This design was run with a modified .lib file in place of the original IHP SG13G2 PDK's. Gate delays, capacitances and power were changed (see the excerpt below), so these are not the results of the original IHP SG13G2. The PDK's .lef, .gds and wire RC files are unchanged.

[src/rtl/johnson_pkg.sv]
// johnson_pkg: shared state encoding, direction constants and ring-code legality check
package johnson_pkg;
  typedef enum logic [1:0] {
    IDLE  = 2'd0,
    RUN   = 2'd1,
    FAULT = 2'd2
  } state_t;
  localparam logic DIR_FWD = 1'b0;
  localparam logic DIR_REV = 1'b1;
  // A Johnson code has at most one boundary between adjacent bits; w is the live ring width.
  function automatic logic is_legal_johnson(input logic [31:0] q, input int w);
    int n;
    n = 0;
    for (int i = 0; i < 31; i++)
      if (i < w - 1 && q[i] != q[i+1]) n++;
    return n <= 1;
  endfunction
endpackage

[src/rtl/johnson_ring_core.sv]
// johnson_ring_core: Johnson ring register with forward/reverse stepping
//   clk, rst (async, active-high) | step_en: advance one phase | dir: DIR_FWD/DIR_REV
//   clear: synchronous return to all-zeros (wins over step) | q: ring state | q_bar: ~q
module johnson_ring_core
  import johnson_pkg::*;
#(
  parameter int WIDTH = 4
) (
  input  logic             clk,
  input  logic             rst,
  input  logic             step_en,
  input  logic             dir,
  input  logic             clear,
  output logic [WIDTH-1:0] q,
  output logic [WIDTH-1:0] q_bar
);
  always_ff @(posedge clk or posedge rst)
    if (rst) q <= '0;
    else if (clear) q <= '0;
    else if (step_en) q <= (dir == DIR_REV) ? {q[WIDTH-2:0], ~q[WIDTH-1]} : {~q[0], q[WIDTH-1:1]};
  assign q_bar = ~q;
endmodule

[src/rtl/johnson_seq_ctrl.sv]
// johnson_seq_ctrl: programmable Johnson-ring sequencer with illegal-code recovery
//   clk, rst (async, active-high) | start, stop: host control | dir, step_count, div: latched at start
//   q, q_bar: ring phases | busy: in RUN | done: one-cycle completion pulse | err: sticky illegal-code flag
module johnson_seq_ctrl
  import johnson_pkg::*;
#(
  parameter int WIDTH = 4,
  parameter int CNT_W = 8,
  parameter int DIV_W = 4
) (
  input  logic             clk,
  input  logic             rst,
  input  logic             start,
  input  logic             stop,
  input  logic             dir,
  input  logic [CNT_W-1:0] step_count,
  input  logic [DIV_W-1:0] div,
  output logic [WIDTH-1:0] q,
  output logic [WIDTH-1:0] q_bar,
  output logic             busy,
  output logic             done,
  output logic             err
);
  state_t           state;
  logic [DIV_W-1:0] pre;
  logic [DIV_W-1:0] div_l;
  logic [CNT_W-1:0] rem;
  logic             dir_l;
  logic             legal;
  logic             step_en;
  assign legal   = is_legal_johnson(32'(q), WIDTH);
  // stop and an illegal code both suppress the step due this edge
  assign step_en = legal && state == RUN && !stop && pre == '0;
  johnson_ring_core #(.WIDTH(WIDTH)) u_core (
    .clk(clk), .rst(rst), .step_en(step_en), .dir(dir_l), .clear(!legal), .q(q), .q_bar(q_bar)
  );
  always_ff @(posedge clk or posedge rst)
    if (rst) begin
      state <= IDLE;
      pre   <= '0;
      div_l <= '0;
      rem   <= '0;
      dir_l <= DIR_FWD;
      busy  <= 1'b0;
      done  <= 1'b0;
      err   <= 1'b0;
    end else if (!legal) begin
      state <= FAULT;
      busy  <= 1'b0;
      done  <= 1'b0;
      err   <= 1'b1;
    end else begin
      done <= 1'b0;
      if (state == RUN) begin
        if (stop) begin
          state <= IDLE;
          busy  <= 1'b0;
        end else if (pre == '0) begin
          pre <= div_l;
          rem <= rem - 1'b1;
          if (rem == 1) begin
            state <= IDLE;
            busy  <= 1'b0;
            done  <= 1'b1;
          end
        end else pre <= pre - 1'b1;
      end else if (start && !stop) begin
        dir_l <= dir;
        div_l <= div;
        pre   <= div;
        err   <= 1'b0;
        if (step_count == '0) begin
          state <= IDLE;
          done  <= 1'b1;
        end else begin
          state <= RUN;
          busy  <= 1'b1;
          rem   <= step_count;
        end
      end
    end
endmodule

[config.mk]
export PLATFORM = ihp-sg13g2
export DESIGN_NAME = johnson_seq_ctrl
export DESIGN_NICKNAME = d
export VERILOG_FILES = /design/src/rtl/johnson_pkg.sv /design/src/rtl/johnson_ring_core.sv /design/src/rtl/johnson_seq_ctrl.sv
export SDC_FILE = /design/constraint.sdc
export NUM_CORES = 1
export LEC_CHECK = 0
export BUFFER_PORTS_ARGS = -buffer_cell sg13g2_buf_2
export CORE_MARGIN = 18
export CORE_UTILIZATION = 61
export CTS_CLUSTER_SIZE = 5
export DETAILED_ROUTE_END_ITERATION = 8
export LIB_FILES = /design/modified/sg13g2_stdcell_typ_1p20V_25C.lib
export PLACE_DENSITY = 0.92
export SYNTH_ARGS = -nofsm -noshare
export SYNTH_HDL_FRONTEND = slang
export SYNTH_SLANG_ARGS = --single-unit
[constraint.sdc]
create_clock -name clk -period 4.4 [get_ports clk]
set_clock_uncertainty 0.15 [all_clocks]
set_input_delay 0.44 -clock clk [delete_from_list [all_inputs] [get_ports clk]]
set_output_delay 0.44 -clock clk [all_outputs]
set_load 0.01 [all_outputs]
[ihp-sg13g2_excerpts/config.mk]
# Some lines of ihp-sg13g2/config.mk
# The design's config.mk overrides what is set with ?=.
export DONT_USE_CELLS += \
sg13g2_lgcp_1 \
sg13g2_sighold \
sg13g2_slgcp_1 \
sg13g2_dfrbp_2
export IO_PLACER_V ?= Metal2
export IO_PLACER_H ?= Metal3
export CORE_MARGIN ?= 17.5
export PLACE_DENSITY ?= 0.65
export MIN_ROUTING_LAYER    ?= Metal2
export MAX_ROUTING_LAYER    ?= Metal5
[ihp-sg13g2_excerpts/tech.lef]
# Some lines of ihp-sg13g2/lef/sg13g2_tech.lef
LAYER Metal2
  TYPE ROUTING ;
  DIRECTION VERTICAL ;
  PITCH 0.48 ;
  WIDTH 0.20 ;
END Metal2
LAYER Metal3
  TYPE ROUTING ;
  DIRECTION HORIZONTAL ;
  PITCH 0.42 ;
  WIDTH 0.20 ;
END Metal3
LAYER Metal4
  TYPE ROUTING ;
  DIRECTION VERTICAL ;
  PITCH 0.48 ;
  WIDTH 0.20 ;
END Metal4
LAYER Metal5
  TYPE ROUTING ;
  DIRECTION HORIZONTAL ;
  PITCH 0.42 ;
  WIDTH 0.20 ;
END Metal5
# Some lines of ihp-sg13g2/lef/sg13g2_stdcell.lef
SITE CoreSite
  CLASS CORE ;
  SIZE 0.48 BY 3.78 ;
END CoreSite
[ihp-sg13g2_excerpts/setRC.tcl]
# Some lines of ihp-sg13g2/setRC.tcl
# Resistance in kohm and capacitance in pF, per um of wire. Final timing uses extracted values instead.
set_layer_rc -layer Metal2 -resistance 2.53519E-03 -capacitance 1.69121E-04
set_layer_rc -layer Metal3 -resistance 1.54329E-03 -capacitance 1.82832E-04
set_layer_rc -layer Metal4 -resistance 6.31424E-04 -capacitance 1.66454E-04
set_layer_rc -layer Metal5 -resistance 6.84051E-04 -capacitance 8.57431E-05
set_wire_rc -signal -resistance 2.07259E-03 -capacitance 1.73072E-04
set_wire_rc -clock -resistance 2.48603E-03 -capacitance 1.44812E-04
[ihp-sg13g2_excerpts/modified/cells.lib]
/* modified .lib: these are not the original PDK's values */
/* An excerpt, not the whole library; the values are the modified ones that the flow read. It holds,
   for a selection of cell families, the type with the most total area after synthesis (run 1). It
   also covers part of the worst setup path after synthesis (run 1). Some of that path's arcs have
   their delay table, with only the index points near the path's slews and loads. Of an arc's
   conditions, only those that set its delay on the path are kept. Further tables are examples, with
   their first few index points only. Everything else is left out. */
/* /design/modified/sg13g2_stdcell_typ_1p20V_25C.lib (modified) */
library (sg13g2_stdcell_typ_1p20V_25C) {
  delay_model : table_lookup;
  capacitive_load_unit (1,pf);
  leakage_power_unit : "1pW";
  time_unit : "1ns";
  voltage_unit : "1V";
  nom_voltage : 1.2;
  power_lut_template (POWER_7x7ds1) {
    variable_1 : input_transition_time;
    variable_2 : total_output_net_capacitance;
  }
  lu_table_template (TIMING_DELAY_7x7ds1) {
    variable_1 : input_net_transition;
    variable_2 : total_output_net_capacitance;
  }
  power_lut_template (passive_POWER_7x1ds1) {
    variable_1 : input_transition_time;
  }
  cell (sg13g2_a21oi_1) {
    area : 9.072;
    cell_leakage_power : 123.635;
    pin (Y) {
      direction : "output";
      function : "!((A1*A2)+B1)";
      max_capacitance : 0.3;
      internal_power () {
        related_pin : "B1";
        rise_power (POWER_7x7ds1) {
          index_1 ("0.0186, 0.0966");
          index_2 ("0.001, 0.0234, 0.039");
          values ( \
            "0.0024914, 0.00298849, 0.00294263", \
            "0.00242536, 0.00271201, 0.00276537" \
          );
        }
      }
    }
    pin (A1) {
      direction : "input";
      capacitance : 0.00265225;
    }
    pin (A2) {
      direction : "input";
      capacitance : 0.00268355;
    }
    pin (B1) {
      direction : "input";
      capacitance : 0.0025329;
    }
  }
  cell (sg13g2_a221oi_1) {
    area : 14.5152;
    pin (Y) {
      direction : "output";
      function : "!((A1*A2)+(B1*B2)+C1)";
      max_capacitance : 0.3;
      timing () {
        related_pin : "A2";
        timing_sense : negative_unate;
        timing_type : combinational;
        when : "(A1 * B1 * !B2 * !C1)";
        cell_rise (TIMING_DELAY_7x7ds1) {
          index_1 ("0.0186, 0.0966");
          index_2 ("0.001, 0.0234, 0.039");
          values ( \
            "0.185049, 0.496515, 0.710594", \
            "0.232265, 0.545693, 0.760094" \
          );
        }
      }
    }
    pin (A1) {
      direction : "input";
      capacitance : 0.00261056;
    }
    pin (A2) {
      direction : "input";
      capacitance : 0.00264217;
    }
    pin (B1) {
      direction : "input";
      capacitance : 0.00257359;
    }
    pin (B2) {
      direction : "input";
      capacitance : 0.00265812;
    }
    pin (C1) {
      direction : "input";
      capacitance : 0.00251319;
    }
  }
  cell (sg13g2_a22oi_1) {
    area : 10.8486;
    pin (Y) {
      direction : "output";
      function : "!((A1*A2)+(B1*B2))";
      max_capacitance : 0.3;
      timing () {
        related_pin : "A2";
        timing_sense : negative_unate;
        timing_type : combinational;
        when : "(A1 * B1)";
        cell_fall (TIMING_DELAY_7x7ds1) {
          index_1 ("0.0186, 0.0966, 0.174, 0.3294");
          index_2 ("0.001, 0.0234, 0.039");
          values ( \
            "0.0754764, 0.223629, 0.323787", \
            "0.122571, 0.281867, 0.382652", \
            "0.15461, 0.332817, 0.437288", \
            "0.200393, 0.417072, 0.533478" \
          );
        }
      }
    }
    pin (A1) {
      direction : "input";
      capacitance : 0.00273118;
    }
    pin (A2) {
      direction : "input";
      capacitance : 0.00272421;
    }
    pin (B1) {
      direction : "input";
      capacitance : 0.00267333;
    }
    pin (B2) {
      direction : "input";
      capacitance : 0.00265354;
    }
  }
  cell (sg13g2_and2_1) {
    area : 9.072;
    cell_leakage_power : 265.587;
    pin (X) {
      direction : "output";
      function : "(A*B)";
      max_capacitance : 0.3;
      timing () {
        related_pin : "A";
        timing_sense : positive_unate;
        timing_type : combinational;
        cell_rise (TIMING_DELAY_7x7ds1) {
          index_1 ("0.0186, 0.0966, 0.174");
          index_2 ("0.001, 0.0234");
          values ( \
            "0.114695, 0.233692", \
            "0.170383, 0.291064", \
            "0.206927, 0.329037" \
          );
        }
      }
    }
    pin (A) {
      direction : "input";
      capacitance : 0.00205947;
    }
    pin (B) {
      direction : "input";
      capacitance : 0.00205426;
    }
  }
  cell (sg13g2_buf_1) {
    area : 7.2576;
    cell_leakage_power : 126.865;
    pin (X) {
      direction : "output";
      function : "A";
      max_capacitance : 0.3;
    }
    pin (A) {
      direction : "input";
      capacitance : 0.00162964;
    }
  }
  cell (sg13g2_buf_4) {
    area : 14.5152;
    pin (X) {
      direction : "output";
      function : "A";
      max_capacitance : 1.2;
      timing () {
        related_pin : "A";
        timing_sense : positive_unate;
        timing_type : combinational;
        cell_fall (TIMING_DELAY_7x7ds1) {
          index_1 ("0.174, 0.3294");
          index_2 ("0.001, 0.0936, 0.156");
          values ( \
            "0.168109, 0.258958, 0.306935", \
            "0.215519, 0.312908, 0.361051" \
          );
        }
      }
    }
    pin (A) {
      direction : "input";
      capacitance : 0.00266555;
    }
  }
  cell (sg13g2_dfrbpq_1) {
    area : 48.9888;
    cell_leakage_power : 898.508;
    pin (Q) {
      direction : "output";
      function : "IQ";
      max_capacitance : 0.3;
      timing () {
        related_pin : "CLK";
        timing_sense : non_unate;
        timing_type : rising_edge;
        cell_rise (TIMING_DELAY_7x7ds1) {
          index_1 ("0.0186, 0.0966");
          index_2 ("0.001, 0.0234, 0.039, 0.0648");
          values ( \
            "0.251662, 0.356705, 0.426444, 0.542155", \
            "0.312152, 0.41812, 0.488046, 0.60318" \
          );
        }
      }
    }
    pin (CLK) {
      direction : "input";
      capacitance : 0.00265889;
      internal_power () {
        rise_power (passive_POWER_7x1ds1) {
          index_1 ("0.0186, 0.0966");
          values ( \
            "0.0143608, 0.0138587" \
          );
        }
      }
    }
    pin (D) {
      direction : "input";
      capacitance : 0.00136284;
    }
    pin (RESET_B) {
      direction : "input";
      capacitance : 0.00488319;
    }
    ff (IQ,IQN) {
      clear : "RESET_B'";
      clocked_on : "CLK";
      next_state : "D";
    }
  }
  cell (sg13g2_inv_1) {
    area : 5.4432;
    cell_leakage_power : 62.3732;
    pin (Y) {
      direction : "output";
      function : "!(A)";
      max_capacitance : 0.3;
      timing () {
        related_pin : "A";
        timing_sense : negative_unate;
        timing_type : combinational;
        cell_rise (TIMING_DELAY_7x7ds1) {
          index_1 ("0.0186, 0.0966, 0.174");
          index_2 ("0.001, 0.0234");
          values ( \
            "0.0277623, 0.114611", \
            "0.0537751, 0.171962", \
            "0.0667701, 0.217391" \
          );
        }
      }
    }
    pin (A) {
      direction : "input";
      capacitance : 0.00217926;
    }
  }
  cell (sg13g2_mux2_1) {
    area : 18.144;
    cell_leakage_power : 472.971;
    pin (X) {
      direction : "output";
      function : "(!S*A0)+(S*A1)";
      max_capacitance : 0.3;
      timing () {
        related_pin : "A0";
        timing_sense : positive_unate;
        timing_type : combinational;
        cell_rise (TIMING_DELAY_7x7ds1) {
          index_1 ("0.0186, 0.0966, 0.174");
          index_2 ("0.001, 0.0234, 0.039");
          values ( \
            "0.0855388, 0.162, 0.210062", \
            "0.12399, 0.200812, 0.248977", \
            "0.150155, 0.227944, 0.276265" \
          );
        }
      }
    }
    pin (A0) {
      direction : "input";
      capacitance : 0.00219663;
    }
    pin (A1) {
      direction : "input";
      capacitance : 0.00227884;
    }
    pin (S) {
      direction : "input";
      capacitance : 0.00398974;
    }
  }
  cell (sg13g2_nand2b_1) {
    area : 9.072;
    cell_leakage_power : 228.94;
    pin (Y) {
      direction : "output";
      function : "!(!A_N*B)";
      max_capacitance : 0.3;
    }
    pin (A_N) {
      direction : "input";
      capacitance : 0.00208523;
    }
    pin (B) {
      direction : "input";
      capacitance : 0.00281359;
    }
  }
  cell (sg13g2_nand4_1) {
    area : 10.8864;
    pin (Y) {
      direction : "output";
      function : "!(A*B*C*D)";
      max_capacitance : 0.3;
      timing () {
        related_pin : "D";
        timing_sense : negative_unate;
        timing_type : combinational;
        cell_fall (TIMING_DELAY_7x7ds1) {
          index_1 ("0.0966, 0.174");
          index_2 ("0.001, 0.0234");
          values ( \
            "0.194741, 0.519073", \
            "0.226435, 0.56105" \
          );
        }
      }
    }
    pin (A) {
      direction : "input";
      capacitance : 0.00267006;
    }
    pin (B) {
      direction : "input";
      capacitance : 0.00279962;
    }
    pin (C) {
      direction : "input";
      capacitance : 0.00281704;
    }
    pin (D) {
      direction : "input";
      capacitance : 0.00278939;
    }
  }
  cell (sg13g2_nor2_1) {
    area : 7.2576;
    cell_leakage_power : 113.605;
    pin (Y) {
      direction : "output";
      function : "!(A+B)";
      max_capacitance : 0.3;
      timing () {
        related_pin : "A";
        timing_sense : negative_unate;
        timing_type : combinational;
        cell_rise (TIMING_DELAY_7x7ds1) {
          index_1 ("0.0186, 0.0966, 0.174");
          index_2 ("0.001, 0.0234");
          values ( \
            "0.0557907, 0.22998", \
            "0.0872621, 0.271373", \
            "0.104362, 0.307491" \
          );
        }
      }
    }
    pin (A) {
      direction : "input";
      capacitance : 0.00255417;
    }
    pin (B) {
      direction : "input";
      capacitance : 0.00245201;
    }
  }
  cell (sg13g2_o21ai_1) {
    area : 9.072;
    cell_leakage_power : 160.833;
    pin (Y) {
      direction : "output";
      function : "!((A1+A2)*B1)";
      max_capacitance : 0.3;
      timing () {
        related_pin : "B1";
        timing_sense : negative_unate;
        timing_type : combinational;
        when : "(!A1 * A2)";
        cell_rise (TIMING_DELAY_7x7ds1) {
          index_1 ("0.0966, 0.174");
          index_2 ("0.001, 0.0234, 0.039");
          values ( \
            "0.0954847, 0.281259, 0.383301", \
            "0.119398, 0.350389, 0.460789" \
          );
        }
      }
      internal_power () {
        related_pin : "B1";
        rise_power (POWER_7x7ds1) {
          index_1 ("0.0186, 0.0966, 0.174");
          index_2 ("0.001, 0.0234, 0.039");
          values ( \
            "0.001519, 0.00197964, 0.0019728", \
            "0.00138144, 0.00176794, 0.00180289", \
            "0.00151444, 0.00163819, 0.00176049" \
          );
        }
      }
    }
    pin (A1) {
      direction : "input";
      capacitance : 0.00276467;
    }
    pin (A2) {
      direction : "input";
      capacitance : 0.00273929;
    }
    pin (B1) {
      direction : "input";
      capacitance : 0.0026319;
    }
  }
  cell (sg13g2_or2_1) {
    area : 9.072;
    cell_leakage_power : 175.789;
    pin (X) {
      direction : "output";
      function : "(A+B)";
      max_capacitance : 0.3;
      timing () {
        related_pin : "A";
        timing_sense : positive_unate;
        timing_type : combinational;
        cell_rise (TIMING_DELAY_7x7ds1) {
          index_1 ("0.0186, 0.0966, 0.174");
          index_2 ("0.001, 0.0234");
          values ( \
            "0.0997691, 0.216544", \
            "0.165549, 0.28325", \
            "0.20797, 0.327209" \
          );
        }
      }
    }
    pin (A) {
      direction : "input";
      capacitance : 0.00269094;
    }
    pin (B) {
      direction : "input";
      capacitance : 0.00250386;
    }
  }
}
# results with the modified .lib
**The excerpt's cells in the synthesized netlist (run 1)**

Instances and area:

| cell | number | total area (sq um) |
|---|---|---|
| dfrbpq_1 | 26 | 1273.7 |
| a21oi_1 | 29 | 263.1 |
| o21ai_1 | 18 | 163.3 |
| nor2_1 | 16 | 116.1 |
| a22oi_1 | 10 | 108.5 |
| nand2b_1 | 11 | 99.8 |
| mux2_1 | 5 | 90.7 |
| inv_1 | 13 | 70.8 |
| and2_1 | 7 | 63.5 |
| buf_1 | 7 | 50.8 |
| nand4_1 | 2 | 21.8 |
| a221oi_1 | 1 | 14.5 |
| buf_4 | 1 | 14.5 |
| or2_1 | 1 | 9.1 |
| types not in the excerpt (14) | 41 | 419.1 |
| all cells | 188 | 2779.3 |

**Slew, load and delay along the worst setup path after synthesis (run 1)**

Ideal clock, no wire load.

- Path kind: register to register
- Launch clock arrival: 0.0000 ns

Arc by arc:

| cell | arc | edge in and out | input transition (ns) | fanout | output load (pF) | arc delay (ns) |
|---|---|---|---|---|---|---|
| dfrbpq_1 | CLK to Q | rise to rise | 0.0000 | 8 | 0.0274 | 0.3598 |
| nand2b_1 | A_N to Y | rise to rise | 0.1917 | 2 | 0.0056 | 0.2214 |
| nand4_1 | D to Y | rise to fall | 0.1013 | 2 | 0.0052 | 0.2581 |
| buf_4 | A to X | fall to fall | 0.1920 | 10 | 0.0285 | 0.2008 |
| a221oi_1 | A2 to Y | fall to rise | 0.0577 | 1 | 0.0028 | 0.2334 |
| a22oi_1 | A2 to Y | rise to fall | 0.1636 | 1 | 0.0026 | 0.1625 |
| o21ai_1 | B1 to Y | fall to rise | 0.1105 | 1 | 0.0014 | 0.1028 |

- Data arrival time: 1.5389 ns
- Data required time: 4.0146 ns
- Path slack: 2.4758 ns

# results with the modified .lib
==> run metrics, run 1 <==
CTS Root Cell buf_2; row count 17; Metal2 Wirelength 2812 microns; max-fanout violation count 0; status finished clean; max-cap viol count 0; RSZ-0062 raised after global routing no; XOR/XNOR share of the synthesized area 0%; vias post-DR 1559; Setup TNS 0 ps; Remaining Overflow, GRT 0; Final ANT Viol Nets 0; Worst-path clk slew 110 ps; fin. max-slew vios 0; area delta synth->final 10.84%; Metal4 Routed Length 489 microns; CTS max path bufs 2; die outline height 103.5 microns; Hold Buf Count CTS 0; reg2reg setup slack 1910 ps; Metal3 wire length 2228 microns; largest family of logic cells by synthesized area simple AND/OR/NAND/NOR gates; cts bufs inserted 5; Metal2 usage 20.48%; busiest grt layer Metal2; post-layout min period 2489 ps; initial antenna violation count 0; All-Layer GR Usage 7.596%; I/O Buffers 27; Pre-antenna DRT Iters 4; HP Class input pin to flop; Final Hold Vio Count 0; Via density 6.991; worst skew pair latency 300 ps; combinational power share 30.3%; Metal4 GRT Util 0.5944%; crit-path cells nand2b_1, nand4_1, a22oi_1, o21ai_1, a21o_1; full die area 0.01071 sq mm; Syn Inst Count 188; H-tree Lvls 2; crit path DAT 2460 ps; dpl hpwl 4284 microns; syn_nets 205; first-pass GRT wire length 9057 microns; slowest CP cell a22oi_1; area occupied by multi-input gates 0.001337 sq mm; Tap Cells 0; pwr/cell area 349.9 mW/mm^2; CP Data Required Time 4370 ps; GR Util Metal3 10.72%; largest net degree at the start of global routing 9; post-CTS sizing 0; CP peak stage delay 500 ps; compound-gate portion of the synthesized area 21.20%; I/O Pins 28; # clock sinks 26; post-DR wirelength/cell 24.81 microns; Net Sw Frac 25.33%; layout cell share with drive strength beyond 1 17.49%; yosys warns 1; post-synth cell types 28; mux cell area share after synthesis 3.264%; Tcrit/Tclk final 56.58%; vias in the first global route 1478; part of the power in registers 60.3%; diode count 0; register area 0.001274 sq mm; register area share after synthesis 45.83%; highest clock rate 401.7 MHz; GPL Wtd Cong 0.5265; Internal 0.8048 mW; Simple-Gate Fraction of Synth Area 23.63%; P_sw 0.2731 mW; Worst setup EP type flop; normalized max-slew margin 82.11%; CTS tree built; Starting Density 64.37%; Synth Register Bits 26; mapped cell area 0.002780 sq mm; DRT Wirelength 5532 microns; DRC 0; # nets final 240; worst slew pin tran 448.6 ps; Die Width 103.5 microns; critical path class flop to flop; P_leak 155.2 nW; postcts setup bufs 0; Setup violations, final 0; Clock Power Share 9.4%; average cell area after synthesis 14.79 sq um; Final Power 1.078 mW; DRT iter0 DRCs 90; CP Launch Type flop; core area 0.004318 sq mm; Peak VDD IR 0.003049 V; Filler cells 198; CP max FO 7
metal layers:
metal / share of wire (%) / vias up
Metal5: 0.018 / -
Metal4: 8.8 / 2
Metal3: 40 / 99
Metal2: 51 / 709
Metal1: - / 749
cell usage in the layout (no fill, tap or decap), types with 2 or more instances in the layout:
cell type,instances
a21o_1,2
a21oi_1,29
a22oi_1,10
and2_1,7
buf_1,11
buf_2,32
buf_4,2
dfrbpq_1,26
inv_1,13
mux2_1,5
nand2_1,10
nand2b_1,11
nand3_1,8
nand4_1,2
nor2_1,16
nor2b_1,4
nor3_1,3
nor4_1,6
o21ai_1,18
state kept, by name (all words and copies together), names as in the netlist:
register / count
busy: 1
done: 1
rem: 8
dir_l: 1
err: 1
state: 2
div_l: 4
u_core.q: 4
pre: 4
final cells by class:
class / instances / area share [%]
multi-input cells: 139 / 43.40
flip-flops and latches: 26 / 41.34
inverters: 13 / 2.297
repair buffers: 38 / 10.54
clock buffers: 7 / 2.415
cells by family (layout without fill, tap and decap cells):
logic type | count (synthesis) | in the layout
simple gates | 73 | 73
compound gates | 61 | 61
buf+inv | 23 | 58
flops | 26 | 26
mux | 5 | 5
per-stage QoR:
stage	area (sq um)	cells	setup WS (ps)	hold slack, ps	utilization (%)
after global placement	3006	216	2209	295.8	69.62
after global routing	3081	223	1735	201.8	71.34
after floorplan	2780	188	2476	279.6	-
after detailed placement	3006	216	2009	303.0	69.62
final	3081	223	1911	238.6	71.34
after CTS	3081	223	1952	233.0	71.34
cell usage after synthesis, drive strengths merged:
library cell	n	area share (%)
nor2	16	4.2
inv	13	2.5
mux2	5	3.3
nand2b	12	4.1
dfrbpq	26	46
nor2b	5	1.8
nand3b	1	0.46
nor4	7	3.1
nand2	11	3.0
a21oi	30	10
a221oi	1	0.52
a21o	2	0.91
or2	1	0.33
o21ai	18	5.9
a22oi	10	3.9
nor3	3	0.98
nand3	8	2.6
buf	10	3.5
nand4	2	0.78
and2	7	2.3
final timing paths:
| check | endpoint | depth (start not counted) | from |
|---|---|---|---|
| worst max-delay path | pre[2]$_DFFE_PP0P_ | 5 | u_core.q[1]$_DFFE_PP0P_ |
| worst min-delay path | div_l[1]$_DFFE_PP0P_ | 2 | div[1] |
| worst max register to register | pre[2]$_DFFE_PP0P_ | 5 | u_core.q[1]$_DFFE_PP0P_ |
| worst min register to register | div_l[2]$_DFFE_PP0P_ | 1 | div_l[2]$_DFFE_PP0P_ |
| max in group asynchronous | pre[2]$_DFFE_PP0P_ | 4 | rst |
| min in group asynchronous | rem[5]$_DFFE_PP0P_ | 2 | rst |
power groups by stage:
stage               registers [mW]  logic (mW)  clock network [mW]
floorplan                    0.643       0.240                   0
global placement             0.652       0.305                   0
detailed placement           0.660       0.321                   0
CTS                          0.648       0.322               0.103
global route                 0.658       0.359               0.113
finish                       0.650       0.327               0.101
worst max-delay path, delay by kind of cell (launching register included):
family             cells  cell delay, ps
and+or+nand+nor        2             680
AOI/OAI and AO/OA      3            1030
DFF                    1             440
(Power assumes the default switching activity.)
==> run 2: changes to the inputs <==
Settings changed: ABC_AREA from default to 1, CORE_UTILIZATION 61 to 51, PLACE_DENSITY 0.92 to 0.82.
Clock period 4.4 ns to 2.2 ns, I/O delays scaled along.
# results with the modified .lib
==> run metrics, run 2 <==
status finished clean (unchanged); register area share after synthesis 43.74% (was 45.83%); post-DR wirelength/cell 19.17 microns (was 24.81 microns); Starting Density 54.15% (was 64.37%); P_leak 236.5 nW (was 155.2 nW); Die Width 111.6 microns (was 103.5 microns); Design Area, Final 0.003302 sq mm (was 0.003081 sq mm); post-layout min period 2022 ps (was 2489 ps); Setup violations, final 0 (unchanged); max-fanout violation count 0 (unchanged); Final ANT Viol Nets 0 (unchanged); max-cap viol count 0 (unchanged); Worst setup EP type flop (unchanged); CP Launch Type flop (unchanged); final setup margin 178.2 ps (was 1911 ps); highest clock rate 494.6 MHz (was 401.7 MHz); # nets final 276 (was 240); Tap Cells 0 (unchanged); Top Family by Delay on Critical Path simple AND/OR/NAND/NOR gates (was compound AO/OA/AOI/OAI gates); syn_nets 236 (was 205); GPL Wtd Cong 0.4850 (was 0.5265); Filler cells 315 (was 198); I/O Pins 28 (unchanged); Worst-path clk slew 70 ps (was 110 ps); Final Power 2.511 mW (was 1.078 mW); H-tree Lvls 2 (unchanged); average cell area after synthesis 13.30 sq um (was 14.79 sq um); Metal4 Routed Length 49 microns (was 489 microns); Remaining Overflow, GRT 0 (unchanged); Pre-antenna DRT Iters 4 (unchanged); CP max FO 8 (was 7); worst skew pair latency 270 ps (was 300 ps); Tcrit/Tclk final 91.90% (was 56.58%); initial antenna violation count 0 (unchanged); area delta synth->final 13.40% (was 10.84%); mapped cell area 0.002912 sq mm (was 0.002780 sq mm); CTS Root Cell buf_4 (was buf_2); pwr/cell area 760.3 mW/mm^2 (was 349.9 mW/mm^2); critical path class flop to flop (unchanged); fin. max-slew vios 0 (unchanged); Synth Flop Type dfrbpq_1 (unchanged); crit-path cells nor2_1, inv_1, nor3_2, nand2_2, inv_1, nor2_1, nor2_2, buf_4, nor2_2, a21oi_2 (was nand2b_1, nand4_1, a22oi_1, o21ai_1, a21o_1); Critical path buffers and inverters 3 (was 0); diode count 0 (unchanged); worst slew pin tran 374.3 ps (was 448.6 ps); CTS max path bufs 2 (unchanged); dpl ws 162.4 ps (was 2009 ps); CTS tree built (unchanged); Synth top area share 43.74% (was 45.83%); DRT iter0 DRCs 77 (was 90); Setup TNS 0 ps (unchanged); cell taking the most area after synthesis dfrbpq_1 (unchanged); post-synth cell types 24 (was 28); largest net degree at the start of global routing 9 (unchanged); postcts setup bufs 0 (unchanged); HP Class input pin to flop (unchanged); layout cell share with drive strength beyond 1 22.39% (was 17.49%); dpl hpwl 4002 microns (was 4284 microns); Peak VDD IR 0.006781 V (was 0.003049 V); full die area 0.01245 sq mm (was 0.01071 sq mm); Metal3 wire length 2224 microns (was 2228 microns); most frequent cell after synthesis nor2_1 (was a21oi_1); commonest non-fill, non-tap cell in the layout nor2_1 (was buf_2); first-pass GRT wire length 8546 microns (was 9057 microns); crit path DAT 1940 ps (was 2460 ps); register area 0.001274 sq mm (unchanged); Synth area leaders dfrbpq_1 44%, nor2_1 13%, a21oi_1 7.2%, inv_1 6.5%, nor2b_1 3.7% (was dfrbpq_1 46%, a21oi_1 9.5%, o21ai_1 5.9%, nor2_1 4.2%, a22oi_1 3.9%); yosys warns 1 (unchanged); DRT Wirelength 4965 microns (was 5532 microns); CP peak stage delay 330 ps (was 500 ps); vias post-DR 1402 (was 1559); Metal2 Wirelength 2691 microns (was 2812 microns); top post-synthesis cells by count 54 x nor2_1, 35 x inv_1, 26 x dfrbpq_1 (was 29 x a21oi_1, 26 x dfrbpq_1, 18 x o21ai_1); Via density 5.413 (was 6.991); # clock sinks 26 (unchanged); Synth Register Bits 26 (unchanged); vias in the first global route 1493 (was 1478); DRC 0 (unchanged); row count 19 (was 17); I/O Buffers 27 (unchanged); CP Data Required Time 2120 ps (was 4370 ps); area occupied by multi-input gates 0.001372 sq mm (was 0.001337 sq mm); Placed Area 0.003184 sq mm (was 0.003006 sq mm); normalized max-slew margin 85.07% (was 82.11%); most frequent cells in the layout 54 x nor2_1, 35 x inv_1, 27 x buf_2 (was 32 x buf_2, 29 x a21oi_1, 26 x dfrbpq_1); All-Layer GR Usage 5.924% (was 7.596%); core area 0.005378 sq mm (was 0.004318 sq mm); largest register by flop count rem (unchanged); slowest CP cell dfrbpq_1 (was a22oi_1); die outline height 111.6 microns (was 103.5 microns); RSZ-0062 raised after global routing no (unchanged); cts bufs inserted 5 (unchanged); Syn Inst Count 219 (was 188); Final Hold Vio Count 0 (unchanged); max reg flops 8 (unchanged)
==> run 2: cell types whose count changed in the layout (fill, tap and decap cells not counted), sizes merged, moves of 3 or more <==
cell	delta
xnor2	+3
nand2b	-11
nand2	+3
nor4	-5
nor3	+9
o21ai	-15
nand3	-6
a22oi	-5
and2	-7
nor2b	+7
inv	+26
nor2	+46
==> run 2: cell families after synthesis <==
kind of cell              synth area share, %
and+or+nand+nor                         29.78
muxes                                   2.492
AOI/OAI and AO/OA                       12.46
xor gates and xnor gates                1.994
DFF                                     43.74
buffers and inverters                   9.533
==> run 2: repair_timing <==
action,in CTS,in global routing
setup endpoints to repair,0,9
gates resized for setup,0,3
hold buffers,0,0
==> run 2: final cells by class <==
type	count	share of cell area (%)
flip-flops and latches	26	38.57
repair buffers	38	10.05
multi-input cells	149	41.54
inverters	39	6.758
clock buffers	7	3.077
==> run 2: final timing paths <==
kind | from | endpoint | slack (ps) | cells after the start
min | dir | dir_l$_DFFE_PP0P_ | 60 | 2
max in group asynchronous | rst | pre[1]$_DFFE_PP0P_ | 1140 | 3
max reg2reg | pre[0]$_DFFE_PP0P_ | rem[3]$_DFFE_PP0P_ | 180 | 10
min reg2reg | dir_l$_DFFE_PP0P_ | dir_l$_DFFE_PP0P_ | 340 | 1
min in group asynchronous | rst | rem[1]$_DFFE_PP0P_ | 340 | 2
max | pre[0]$_DFFE_PP0P_ | rem[3]$_DFFE_PP0P_ | 180 | 10
==> run 2: through the flow <==
stage          instances  hold WS (ps)  utilization, %
3_5_place_dp         252         305.3           59.21
4_1_cts              259         43.94           61.10
3_3_place_gp         252         293.1           59.21
2_1_floorplan        219         235.7               -
6_report             259         58.44           61.40
5_1_grt              259         41.22           61.40
==> run 2: per-layer routing <==
metal / track usage, % / part of all wire [%]
Metal3: 9.342 / 45
Metal2: 15.07 / 54
Metal4: 0 / 0.99
Metal5: 0 / 0
==> run 2: worst register-to-register path, stage by stage, from the launching register on <==
cell	delay [ps]
dfrbpq_1	330
nor2_1	100
inv_1	110
nor3_2	170
nand2_2	170
inv_1	130
nor2_1	100
nor2_2	170
buf_4	250
nor2_2	60
a21oi_2	110
==> run 2: power breakdown <==
group,internal (mW),total [mW],switching (mW)
Combinational,0.473,0.942,0.469
Clock,0.156,0.256,0.100
Sequential,1.22,1.31,0.0958
Total,1.85,2.51,0.665
